**src/rtl/ram8_pkg.sv**
```systemverilog
// Purpose: shared types and sizes for the 8x16 register memory slice.
// Latency: n/a (types and constants only).
// Backpressure: n/a.
package ram8_pkg;

  typedef shortint    word_t;
  typedef logic [2:0] addr_t;

  localparam int DEPTH = 8;

  typedef enum logic {IDLE, CLEAR} state_t;

endpackage

```
**src/rtl/my_mux8way16.sv**
```systemverilog
// Purpose: 8-way 16-bit read multiplexer selecting one of eight words.
// Latency: purely combinational, zero cycles.
// Backpressure: none; output follows sel and inputs continuously.
module my_mux8way16
  import ram8_pkg::*;
(
  input  word_t in0,
  input  word_t in1,
  input  word_t in2,
  input  word_t in3,
  input  word_t in4,
  input  word_t in5,
  input  word_t in6,
  input  word_t in7,
  input  addr_t sel,
  output word_t out
);

  // Select one of the eight inputs by sel.
  always_comb begin
    out = in0;
    case (sel)
      3'd0: out = in0;
      3'd1: out = in1;
      3'd2: out = in2;
      3'd3: out = in3;
      3'd4: out = in4;
      3'd5: out = in5;
      3'd6: out = in6;
      3'd7: out = in7;
      default: out = in0;
    endcase
  end

endmodule

```
**src/rtl/ram8_16.sv**
```systemverilog
// Purpose: 8x16 register memory with single-port write and an 8-cycle clear sweep.
// Latency: reads are combinational; a write is visible right after its edge.
// Backpressure: ready=0 during the sweep; load/clr arriving then are dropped, not queued.
module ram8_16
  import ram8_pkg::*;
(
  input  logic  clk,
  input  logic  rst_n,
  input  word_t in,
  input  addr_t address,
  input  logic  load,
  input  logic  clr,
  output word_t out,
  output logic  ready
);

  state_t           state_q, state_d;
  addr_t            cnt_q, cnt_d;
  logic [DEPTH-1:0] we;
  word_t            wdata;
  word_t            word [DEPTH];

  // Sequencer state and sweep counter; reset may land mid-sweep.
  always_ff @(posedge clk or negedge rst_n) begin
    if (!rst_n) begin
      state_q <= IDLE;
      cnt_q   <= 3'd0;
    end else begin
      state_q <= state_d;
      cnt_q   <= cnt_d;
    end
  end

  // Next state plus write-enable decode: address in IDLE (clr beats load), cnt in CLEAR.
  always_comb begin
    state_d = state_q;
    cnt_d   = cnt_q;
    we      = '0;
    wdata   = in;
    case (state_q)
      IDLE: begin
        if (clr) begin
          state_d = CLEAR;
          cnt_d   = 3'd0;
        end else if (load) begin
          we[address] = 1'b1;
        end
      end
      CLEAR: begin
        we[cnt_q] = 1'b1;
        wdata     = '0;
        // cnt wraps 7 -> 0 naturally as the sweep ends.
        cnt_d     = cnt_q + 3'd1;
        if (cnt_q == 3'd7) state_d = IDLE;
      end
      default: begin
        state_d = IDLE;
        cnt_d   = 3'd0;
      end
    endcase
  end

  // Word storage; async reset zeroes every word so out drops to 0 without a clock.
  always_ff @(posedge clk or negedge rst_n) begin
    if (!rst_n) begin
      for (int i = 0; i < DEPTH; i++) word[i] <= '0;
    end else begin
      for (int i = 0; i < DEPTH; i++) begin
        if (we[i]) word[i] <= wdata;
      end
    end
  end

  assign ready = (state_q == IDLE);

  my_mux8way16 u_mux (
    .in0 (word[0]),
    .in1 (word[1]),
    .in2 (word[2]),
    .in3 (word[3]),
    .in4 (word[4]),
    .in5 (word[5]),
    .in6 (word[6]),
    .in7 (word[7]),
    .sel (address),
    .out (out)
  );

endmodule

```
**config.mk**
```make
export PLATFORM = ihp-sg13g2
export DESIGN_NAME = ram8_16
export DESIGN_NICKNAME = d
export VERILOG_FILES = /design/src/rtl/ram8_pkg.sv /design/src/rtl/my_mux8way16.sv /design/src/rtl/ram8_16.sv
export SDC_FILE = /design/constraint.sdc
export NUM_CORES = 1
export LEC_CHECK = 0
export BUFFER_PORTS_ARGS = -buffer_cell sg13g2_buf_2
export CAP_MARGIN = 20
export CORE_ASPECT_RATIO = 2
export CORE_MARGIN = 25
export CORE_UTILIZATION = 55
export DETAILED_ROUTE_END_ITERATION = 8
export PLACE_DENSITY = 0.76
export SLEW_MARGIN = 20
export SYNTH_ARGS = -nofsm -noshare
export SYNTH_HDL_FRONTEND = slang
export SYNTH_HIERARCHICAL = 1
export SYNTH_SLANG_ARGS = --single-unit
```
**constraint.sdc**
```tcl
create_clock -name clk -period 0.9 [get_ports clk]
set_input_delay 0.135 -clock clk [delete_from_list [all_inputs] [get_ports clk]]
set_output_delay 0.135 -clock clk [all_outputs]
set_load 0.02 [all_outputs]
```
=== After elaboration in Yosys (flattened, before gate mapping) ===
Index checks and enable logic that the tools add are counted.

* Add/sub/neg operators: 1
* $lt $le $gt $ge: 4
* Equality and inequality tests: 9
* Mux-type cells: 14
* Bitwise gates (word level): 1
* Reductions and logical operators: 3

{| class="wikitable"
|+ Operator list
! cell !! number
|-
| $pmux W16 S8 || 1
|-
| $mux W16 || 1
|-
| $mux W8 || 2
|-
| $pmux W8 S2 || 1
|-
| $eq A3 B3 Y1 const B || 5
|-
| $lt A3 B4 Y1 const B || 2
|-
| $demux W1 S3 || 2
|-
| $eq A3 B2 Y1 const B || 2
|-
| $ge A3 B1 Y1 const B || 2
|-
| $pmux W3 S2 || 1
|-
| $mux W1 || 4
|-
| $add A3 B1 Y3 const B || 1
|-
| $eq A3 B1 Y1 const B || 1
|-
| $logic_not A3 Y1 || 1
|-
| $mux W3 || 1
|-
| $logic_and A1 B1 Y1 || 2
|-
| $ne A2 B2 Y1 const B || 1
|-
| $pmux W1 S2 || 1
|-
| $not A1 Y1 || 1
|}

* Flip-flop bits (word level): 132
* Input bits: 23
* Output and inout bits: 17
* Logic and storage cells: 42

=== Depth between registers and ports, before layout ===
Gate-level depths: netlist of the first run.

* Word-level depth: 7
* Depth in mapped cells: 7
* Depth with buffers taken out: 4

=== By module ===
Netlist of the first run, hierarchy kept.

{| class="wikitable"
|+ Modules (own cells, without submodules)
! module !! times used !! cells each !! area an instance (µm²) !! seq. area each (µm²)
|-
| ram8_16 || 1 || 612 || 11828.1 || 6466.5
|-
| my_mux8way16 || 1 || 121 || 1831.9 || 0.0
|}

=== Least setup slack after synthesis of the first run ===
No wires, ideal clock.

* Path type: flip-flop to flip-flop
* Start: register state_q
* End: register word[60] (netlist bit)
* Library setup time: 0.122 ns
* Data arrival time: 0.794 ns
* Required time: 0.778 ns
* Setup slack: -0.016 ns
* Stages on the path, launching flop included: 8
* Path buffers: 4
* Period minus slack after synthesis: 0.916 ns
* Cell sequence: dfrbpq_1 > buf_8 > and2_1 > buf_2 > buf_4 > buf_2 > a21oi_1 > mux2_1

* Word-level cells in the longest chain between the ends: 2
* Elaborated cells on any way between the ends: 3
* Classes of those cells: mux (2); bitwise (1)

{| class="wikitable"
|+ RTL lines
! element !! RTL line !! text
|-
| start, declared || ram8_16.sv:17 || <nowiki>state_t state_q, state_d;</nowiki>
|-
| start signal, assigned || ram8_16.sv:29 || <nowiki>state_q <= state_d;</nowiki>
|-
| $not A1 Y1 || n/a ||
|-
| $pmux W8 S2 || ram8_16.sv:40 || <nowiki>case (state_q)</nowiki>
|-
| end signal, assigned by index || ram8_16.sv:69 || <nowiki>if (we[i]) word[i] <= wdata;</nowiki>
|-
| end, declared || ram8_16.sv:21 || <nowiki>word_t word [DEPTH];</nowiki>
|}

Several ways; a longest one is shown, not always the timed one.
A chain may end at the register's enable or synchronous reset.

==> run metrics, run 1 <==
Synth cell types=27; die area=between 0.04 and 0.05 mm^2; overall routed net length=a little over 40000 um; Simple-Gate Fraction of Synth Area=0.06070; CP top delay family=buffers and inverters; Slew headroom=0.8384; Avg Vias per Cell=7.709; htree depth=5; Clk Latency, worst-skew pair=between 0.3 and 0.4 ns; failing checks=fanout limit, setup timing; peak supply drop=around 0.013 V; routed length on Metal3=~14000 um; CTS buffer count=49; Clock Sinks=132; fraction of layout cells with a size suffix above 1=0.3616; DP HPWL=around 22000 um; Crit path arrival time=approximately 1.1 ns; worst hold path type=in -> async; Critical Path Max Stage Delay=about 0.21 ns; chip width=about 160 um; clock-pin slew on the worst setup and hold paths=~0.03 ns; DRT Pass-1 Iters=5; FF+latch count, synth=between 100 and 150; Metal4 wire len=about 6000 um; Clock Skew=~0.0075 ns; Setup TNS Final=-33.46 ns; Routed Metal2 length=just over 20000 um; WL per Instance=42.03 um; Synth top area share=0.4734; Worst-Margin Slew=approximately 0.41 ns; GRT Total Usage=0.1204; Setup crit start kind=primary input; largest net degree at the start of global routing=17; Clk pwr share=0.325; Primary FF master, synth=dfrbpq_1; Taps Inserted=0; first-pass GRT wire length=~57000 um; Crit. End Element=output pin; Most Frequent Cell on Critical Path=buf_2; WP data required=~0.76 ns; highest metal used=Metal5; # setup viols final=about 150; Tmin final=1.273 ns; Antenna Cells=0; Clock Path Buffers=3; total number of yosys warnings=4; critical path depth=7; switching power of the nets=between 6 and 7 mW; top-count cell post-synth=mux2_1; Nets=about 990; Synth area leader=dfrbpq_1; Net Sw Frac=0.2584; ranking of synthesized cells by area=dfrbpq_1 47%, mux2_1 21%, a21oi_1 7.6%; Flop pwr share=0.364; Detailed Route Iter0 Violations=a little under 800; cells along the critical path=buf_2 -> buf_2 -> buf_1 -> mux2_1 -> o21ai_1 -> nand3_1 -> buf_2; GRT Residual Overflow=0; status=finished with violations; final hold violation count=0; Die H=roughly 270 um; CTS tree=built; Cell Int Power=approximately 17 mW; initial antenna violation count=0; Crit path buffers/inverters=4; Post-Syn Nets=roughly 760; Placer Congestion=about 0.5; Detail Route Antenna Nets=0; main combinational cell family by area after synthesis=multiplexers; PortBufs=39; area added between synthesis and finish=37.76%; final core utilization=0.7741; post-synthesis sequential area ratio=0.4734; R2R depth=7; fin worst setup slack=-0.3732 ns; max-cap check violation count=0; Core Rows=58; fmax=0.7855 GHz; complex-gate fraction of the synthesized area=0.1041; PwrDens=approximately 1200 mW/mm^2; root buf cell=buf_8; Leak=approximately 590 nW; RSZ-0062 raised after global routing=yes; max-fanout violation count=1; synthesized instance count=approximately 730; via count=approximately 7500; dpl cells=850; post-synthesis xor/xnor area fraction=0.001063; total core area=0.02431 mm^2; Syn Area/Cell=approximately 19 um^2; CP Class=in -> out; final non-filler cell total=968; IO Count=40; synthesized area=0.01366 mm^2; final count of pins violating max slew=0; vias in the first global route=roughly 6900; initial core utilization=0.5619; Comb power frac=0.311; Crit-path slowest cell=mux2_1; # fillers=about 750; total power=around 23 mW; top cells by count, synth=156 x mux2_1, 132 x dfrbpq_1, 116 x inv_1; CP Max Fanout=6; Final period util=1.415; mux contribution to synthesized area=0.2407; drt drc=0
[layer usage]
layer / up-vias / track usage
Metal1: 3043 / -
Metal2: 3682 / 0.3448
Metal3: 735 / 0.1417
Metal4: 2 / 0.02254
Metal5: - / 0
[final timing paths]
| kind | end | from | slack (ns) |
|---|---|---|---|
| max | out[15] | address[2] | -0.37 |
| min | word[103] | rst_n | 0.06 |
| max reg2reg | word[112] | state_q | -0.32 |
| min reg2reg | cnt_q[0] | cnt_q[0] | 0.34 |
| max in group asynchronous | word[70] | rst_n | 0.42 |
| min in group clk | word[62] | in[14] | 0.10 |
[flip-flops by register name, indices dropped and copies added, names as in the netlist]
signal	flops
state_q	1
cnt_q	3
word	128
[cell families after synthesis]
kind of cell,after synthesis
flip-flops,132
XOR/XNOR,1
multiplexers,168
AO/OA/AOI/OAI,150
buffers and inverters,192
AND/OR/NAND/NOR,90
[metrics by stage]
| stage | hold WS, ns | setup WS, ns | area, um^2 |
|---|---|---|---|
| floorplan | 0.2320 | 0.01161 | 13690 |
| global placement | 0.3162 | -0.2733 | 15180 |
| detailed placement | 0.3399 | -0.3277 | 15180 |
| CTS | 0.04888 | -0.2660 | 18270 |
| global route | 0.01735 | -0.4475 | 18820 |
| finish | 0.05833 | -0.3732 | 18820 |
[power groups by stage]
| stage | clock [mW] | sequential, mW | combinational (mW) |
|---|---|---|---|
| 2_1_floorplan | 0 | 8.46 | 2.22 |
| 3_3_place_gp | 0 | 8.52 | 4.63 |
| 3_5_place_dp | 0 | 8.54 | 4.72 |
| 4_1_cts | 7.47 | 8.48 | 6.46 |
| 5_1_grt | 7.87 | 8.54 | 7.54 |
| 6_report | 7.62 | 8.53 | 7.30 |
[placed cells by master (no fill, tap or decap)]
master,instances
and2_2,2
or2_1,5
inv_8,1
nand3_1,6
nand2_2,3
nor2b_2,18
mux4_1,12
and2_1,21
nor3_1,1
buf_1,82
a21oi_1,65
buf_4,13
a22oi_1,16
mux2_1,152
nor2b_1,7
inv_1,119
a21oi_2,50
buf_8,104
nor2_1,4
nand2_1,9
mux2_2,4
buf_2,67
nand3b_1,2
dfrbpq_2,44
dfrbpq_1,88
nand2b_1,2
a221oi_1,6
o21ai_1,13
nor3_2,1
xnor2_1,1
nand4_1,7
nor2_2,2
buf_16,41
[area by class of cell]
class	count	area, um^2	area share
Clock buffer	49	1504	0.07993
Sequential cell	132	6546	0.3479
Multi-Input combinational cell	409	5902	0.3136
Inverter	116	644.1	0.03423
Timing Repair Buffer	258	4200	0.2232
Clock inverter	4	21.77	0.001157
[what timing repair did]
action	CTS	global route
setup buffers	45	26
pin swaps	21	15
setup endpoints to repair	149	148
resized for setup	152	89
hold buffers	0	0
endpoints found under the hold margin	0	0
Power figures use the tool's default switching activity.
==> run 2: changes to the inputs <==
- SKIP_CTS_REPAIR_TIMING: default -> 1
==> run metrics, run 2 (same netlist as run 1, synthesis figures left out) <==
status=finished with violations (unchanged); failing checks=fanout limit, setup timing (unchanged); Clock Sinks=132 (unchanged); worst hold path type=in -> async (unchanged); dpl ws=-0.3277 ns (unchanged); PwrDens=1222 mW/mm^2 (was 1246 mW/mm^2); fmax=0.8340 GHz (was 0.7855 GHz); chip width=161.4 um (unchanged); Routed Metal2 length=18900 um (was 20430 um); htree depth=5 (unchanged); hold slack=0.06963 ns (was 0.05833 ns); biggest regs=word x128, cnt_q x3, state_q x1 (unchanged); Crit. End Element=output pin (unchanged); Detailed Route Iter0 Violations=638 (was 783); max reg flops=128 (unchanged); Crit path arrival time=1.06 ns (was 1.14 ns); RSZ-0062 raised after global routing=yes (unchanged); Slew headroom=0.8352 (was 0.8384); Avg Vias per Cell=7.499 (was 7.709); most frequent cells in the layout=155 x mux2_1, 119 x inv_1, 114 x a21oi_1 (was 152 x mux2_1, 119 x inv_1, 104 x buf_8); max-fanout violation count=1 (unchanged); die area=0.04405 mm^2 (unchanged); Largest Register=word (unchanged); clock-pin slew on the worst setup and hold paths=0.03 ns (about the same); Final period util=1.332 (was 1.415); Tmin final=1.199 ns (was 1.273 ns); vias in the first global route=6243 (was 6909); Die H=272.9 um (unchanged); Metal4 wire len=4366 um (was 6060 um); Leak=618.3 nW (was 585.6 nW); max-cap check violation count=0 (unchanged); CP Class=reg -> out (was in -> out); Core Rows=58 (unchanged); r2r startpoint=state_q (unchanged); overall routed net length=35650 um (was 40690 um); final hold violation count=0 (unchanged); WL per Instance=38.21 um (was 42.03 um); GRT Total Usage=0.09715 (was 0.1204); Clock Skew=0.01265 ns (was 0.007489 ns); GRT Residual Overflow=0 (unchanged); DP HPWL=22230 um (unchanged); WP data required=0.76 ns (about the same); CTS tree=built (unchanged); PortBufs=39 (unchanged); total power=21.62 mW (was 23.45 mW); first-pass GRT wire length=47440 um (was 57450 um); CTS buffer count=49 (unchanged); total core area=0.02431 mm^2 (unchanged); peak supply drop=0.01338 V (was 0.01314 V); Taps Inserted=0 (unchanged); Placer Congestion=0.4950 (unchanged); area added between synthesis and finish=29.47% (was 37.76%); routed length on Metal3=12340 um (was 14200 um); final count of pins violating max slew=0 (unchanged); IO Count=40 (unchanged); R2R setup slack=-0.27 ns (was -0.32 ns); CP Max Fanout=2 (was 6); initial antenna violation count=0 (unchanged); fin worst setup slack=-0.2990 ns (was -0.3732 ns); most common cell after layout, fill and taps aside=mux2_1 (unchanged); largest net degree at the start of global routing=17 (unchanged); # setup viols final=145 (was 147); DRT Pass-1 Iters=5 (unchanged); Setup crit start kind=register (was primary input); initial core utilization=0.5619 (unchanged); final core utilization=0.7276 (was 0.7741); fraction of layout cells with a size suffix above 1=0.2765 (was 0.3616); drt drc=0 (unchanged); Nets=954 (was 989); root buf cell=buf_8 (unchanged); Detail Route Antenna Nets=0 (unchanged); final non-filler cell total=933 (was 968); dpl cells=850 (unchanged); Clock Path Buffers=3 (unchanged); CP Launch Point=word[8] (was address[2]); Clk Latency, worst-skew pair=0.38 ns (was 0.37 ns); Worst-Margin Slew=0.4132 ns (was 0.4051 ns); Antenna Cells=0 (unchanged); via count=6997 (was 7462)
run 2: layout make-up:
| class | instances | area, um^2 |
|---|---|---|
| clock buffer | 49 | 1504 |
| timing repair buffer | 223 | 3391 |
| multi-input combinational | 409 | 5621 |
| inverter | 116 | 636.9 |
| fill | 870 | 6623 |
| sequential | 132 | 6512 |
| clock inverter | 4 | 21.77 |
run 2: power breakdown:
part	switching, mW	internal [mW]	total, mW
Sequential	0.153	8.35	8.50
Combinational	2.89	2.67	5.56
Clock	2.28	5.28	7.55
run 2: worst max-delay path, stage by stage (launching register included):
cell      delay [ns]
dfrbpq_1        0.19
mux2_1          0.13
nand2_1         0.06
o21ai_1         0.07
or2_1           0.15
buf_8           0.09
run 2: stage by stage:
step	TNS, ns	instance area, um^2
after global placement	-31.17	15180
after floorplan	0	13690
after CTS	-33.48	16710
final	-25.80	17690
after global routing	-32.53	17690
after detailed placement	-33.79	15180
run 2: final timing paths:
path / to / cells past startpoint
min: word[103] / 1
min reg2reg: cnt_q[0] / 1
min in group clk: word[93] / 3
max: out[8] / 5
max reg2reg: word[9] / 6
max in group asynchronous: word[70] / 3
run 2: layer usage:
metal,up-vias,track usage,share of wire
Metal5,-,0,0.0015
Metal4,9,0.01096,0.12
Metal1,2985,-,-
Metal2,3413,0.2795,0.53
Metal3,590,0.1190,0.35
==> run 3: changes to the inputs <==
- CORE_MARGIN: 25 -> 24
==> run metrics, run 3 (same netlist as run 1, synthesis figures left out) <==
Critical Path Max Stage Delay=0.23 ns (was 0.19 ns); GRT Total Usage=0.09882 (was 0.09715); status=finished with violations (unchanged); # setup viols final=147 (was 145); Clock Sinks=132 (unchanged); final count of pins violating max slew=0 (unchanged); Nets=981 (was 954); IO Count=40 (unchanged); final hold violation count=0 (unchanged); largest net degree at the start of global routing=17 (unchanged); biggest regs=word x128, cnt_q x3, state_q x1 (unchanged); initial antenna violation count=0 (unchanged); total core area=0.02441 mm^2 (was 0.02431 mm^2); peak supply drop=0.01552 V (was 0.01338 V); Finished Cell Area=0.01815 mm^2 (was 0.01769 mm^2); DRT Pass-1 Iters=5 (unchanged); CTS buffer count=49 (unchanged); CTS tree=built (unchanged); WP data required=1.14 ns (was 0.76 ns); via count=7157 (was 6997); initial core utilization=0.5595 (was 0.5619); Avg Vias per Cell=7.455 (was 7.499); GRT Residual Overflow=0 (unchanged); Largest Register=word (unchanged); Critical R2R Capture=word[56] (was word[9]); cells along the critical path=buf_1 -> nor2_2 -> nand4_1 -> buf_2 -> buf_8 -> buf_16 -> mux2_1 (was mux2_1 -> nand2_1 -> o21ai_1 -> or2_1 -> buf_8); Taps Inserted=0 (unchanged); hold slack=0.04431 ns (was 0.06963 ns); r2r startpoint=state_q (unchanged); Core Rows=58 (unchanged); Worst-Margin Slew=0.4428 ns (was 0.4132 ns); fin worst setup slack=-0.3699 ns (was -0.2990 ns); R2R depth=7 (was 6); Final period util=1.411 (was 1.332); R2R setup slack=-0.37 ns (was -0.27 ns); Crit-path slowest cell=nand4_1 (was dfrbpq_1); most frequent cells in the layout=153 x mux2_1, 119 x inv_1, 108 x a21oi_1 (was 155 x mux2_1, 119 x inv_1, 114 x a21oi_1); Setup TNS Final=-38.03 ns (was -25.80 ns); Placer Congestion=0.4981 (was 0.4950); drt drc=0 (unchanged); Clk Latency, worst-skew pair=0.38 ns (about the same); WL per Instance=39.05 um (was 38.21 um); Detail Route Antenna Nets=0 (unchanged); Clock Skew=0.01628 ns (was 0.01265 ns); total power=22.14 mW (was 21.62 mW); overall routed net length=37490 um (was 35650 um); Crit. End Element=register (was output pin); Crit path arrival time=1.51 ns (was 1.06 ns); clock-pin slew on the worst setup and hold paths=0.02 ns (was 0.03 ns); fmax=0.7875 GHz (was 0.8340 GHz); PortBufs=39 (unchanged); Leak=609.9 nW (was 618.3 nW); root buf cell=buf_8 (unchanged); Die H=270.9 um (was 272.9 um); DP HPWL=22810 um (was 22230 um); final non-filler cell total=960 (was 933); Clock Path Buffers=3 (unchanged); failing checks=fanout limit, setup timing (unchanged); max reg flops=128 (unchanged); first-pass GRT wire length=47610 um (was 47440 um); worst hold path type=in -> async (unchanged); CP Max Fanout=6 (was 2); max-cap check violation count=0 (unchanged); dpl ws=-0.4529 ns (was -0.3277 ns); CP Class=reg -> reg (was reg -> out); Detailed Route Iter0 Violations=844 (was 638); PwrDens=1220 mW/mm^2 (was 1222 mW/mm^2); final core utilization=0.7432 (was 0.7276); Area after DPL=0.01553 mm^2 (was 0.01518 mm^2); area added between synthesis and finish=32.83% (was 29.47%); Tmin final=1.270 ns (was 1.199 ns); Antenna Cells=0 (unchanged); Slew headroom=0.8234 (was 0.8352); htree depth=5 (unchanged); Crit path buffers/inverters=4 (was 1); max-fanout violation count=1 (unchanged); vias in the first global route=6324 (was 6243); most common cell after layout, fill and taps aside=mux2_1 (unchanged); dpl cells=873 (was 850); RSZ-0062 raised after global routing=yes (unchanged); fraction of layout cells with a size suffix above 1=0.2958 (was 0.2765); CP top delay family=buffers and inverters (was simple AND/OR/NAND/NOR gates); chip width=159.4 um (was 161.4 um); Setup crit start kind=register (unchanged); die area=0.04319 mm^2 (was 0.04405 mm^2)
## run 3: metal layers
metal	GRT usage	part of all wire	routed length, um	vias up
Metal4	0.009025	0.13	4803	8
Metal5	0	0.0018	67	-
Metal2	0.2823	0.51	19280	3520
Metal3	0.1246	0.36	13340	584
Metal1	-	-	-	3045
## run 3: where the power goes
group          total, mW  switching [mW]  internal [mW]
clock               7.58            2.30           5.28
combinational       6.03            3.02           3.00
sequential          8.53           0.173           8.36
## run 3: layout make-up
class,count,area (um^2)
clock buffers,49,1504
clock inverters,4,21.77
fillers,830,6269
inverters,116,644.1
multi-input cells,409,5636
flip-flops and latches,132,6525
repair buffers,250,3816
## run 3: worst max-delay path by stage
stage	slack, ns	from	endpoint	cells past startpoint
after floorplan	0.01	state_q	word[117]	6
after global placement	-0.26	address[0]	word[61]	7
after detailed placement	-0.45	state_q	word[94]	6
after CTS	-0.51	state_q	word[75]	6
after global routing	-0.44	state_q	word[61]	7
final	-0.37	state_q	word[56]	7
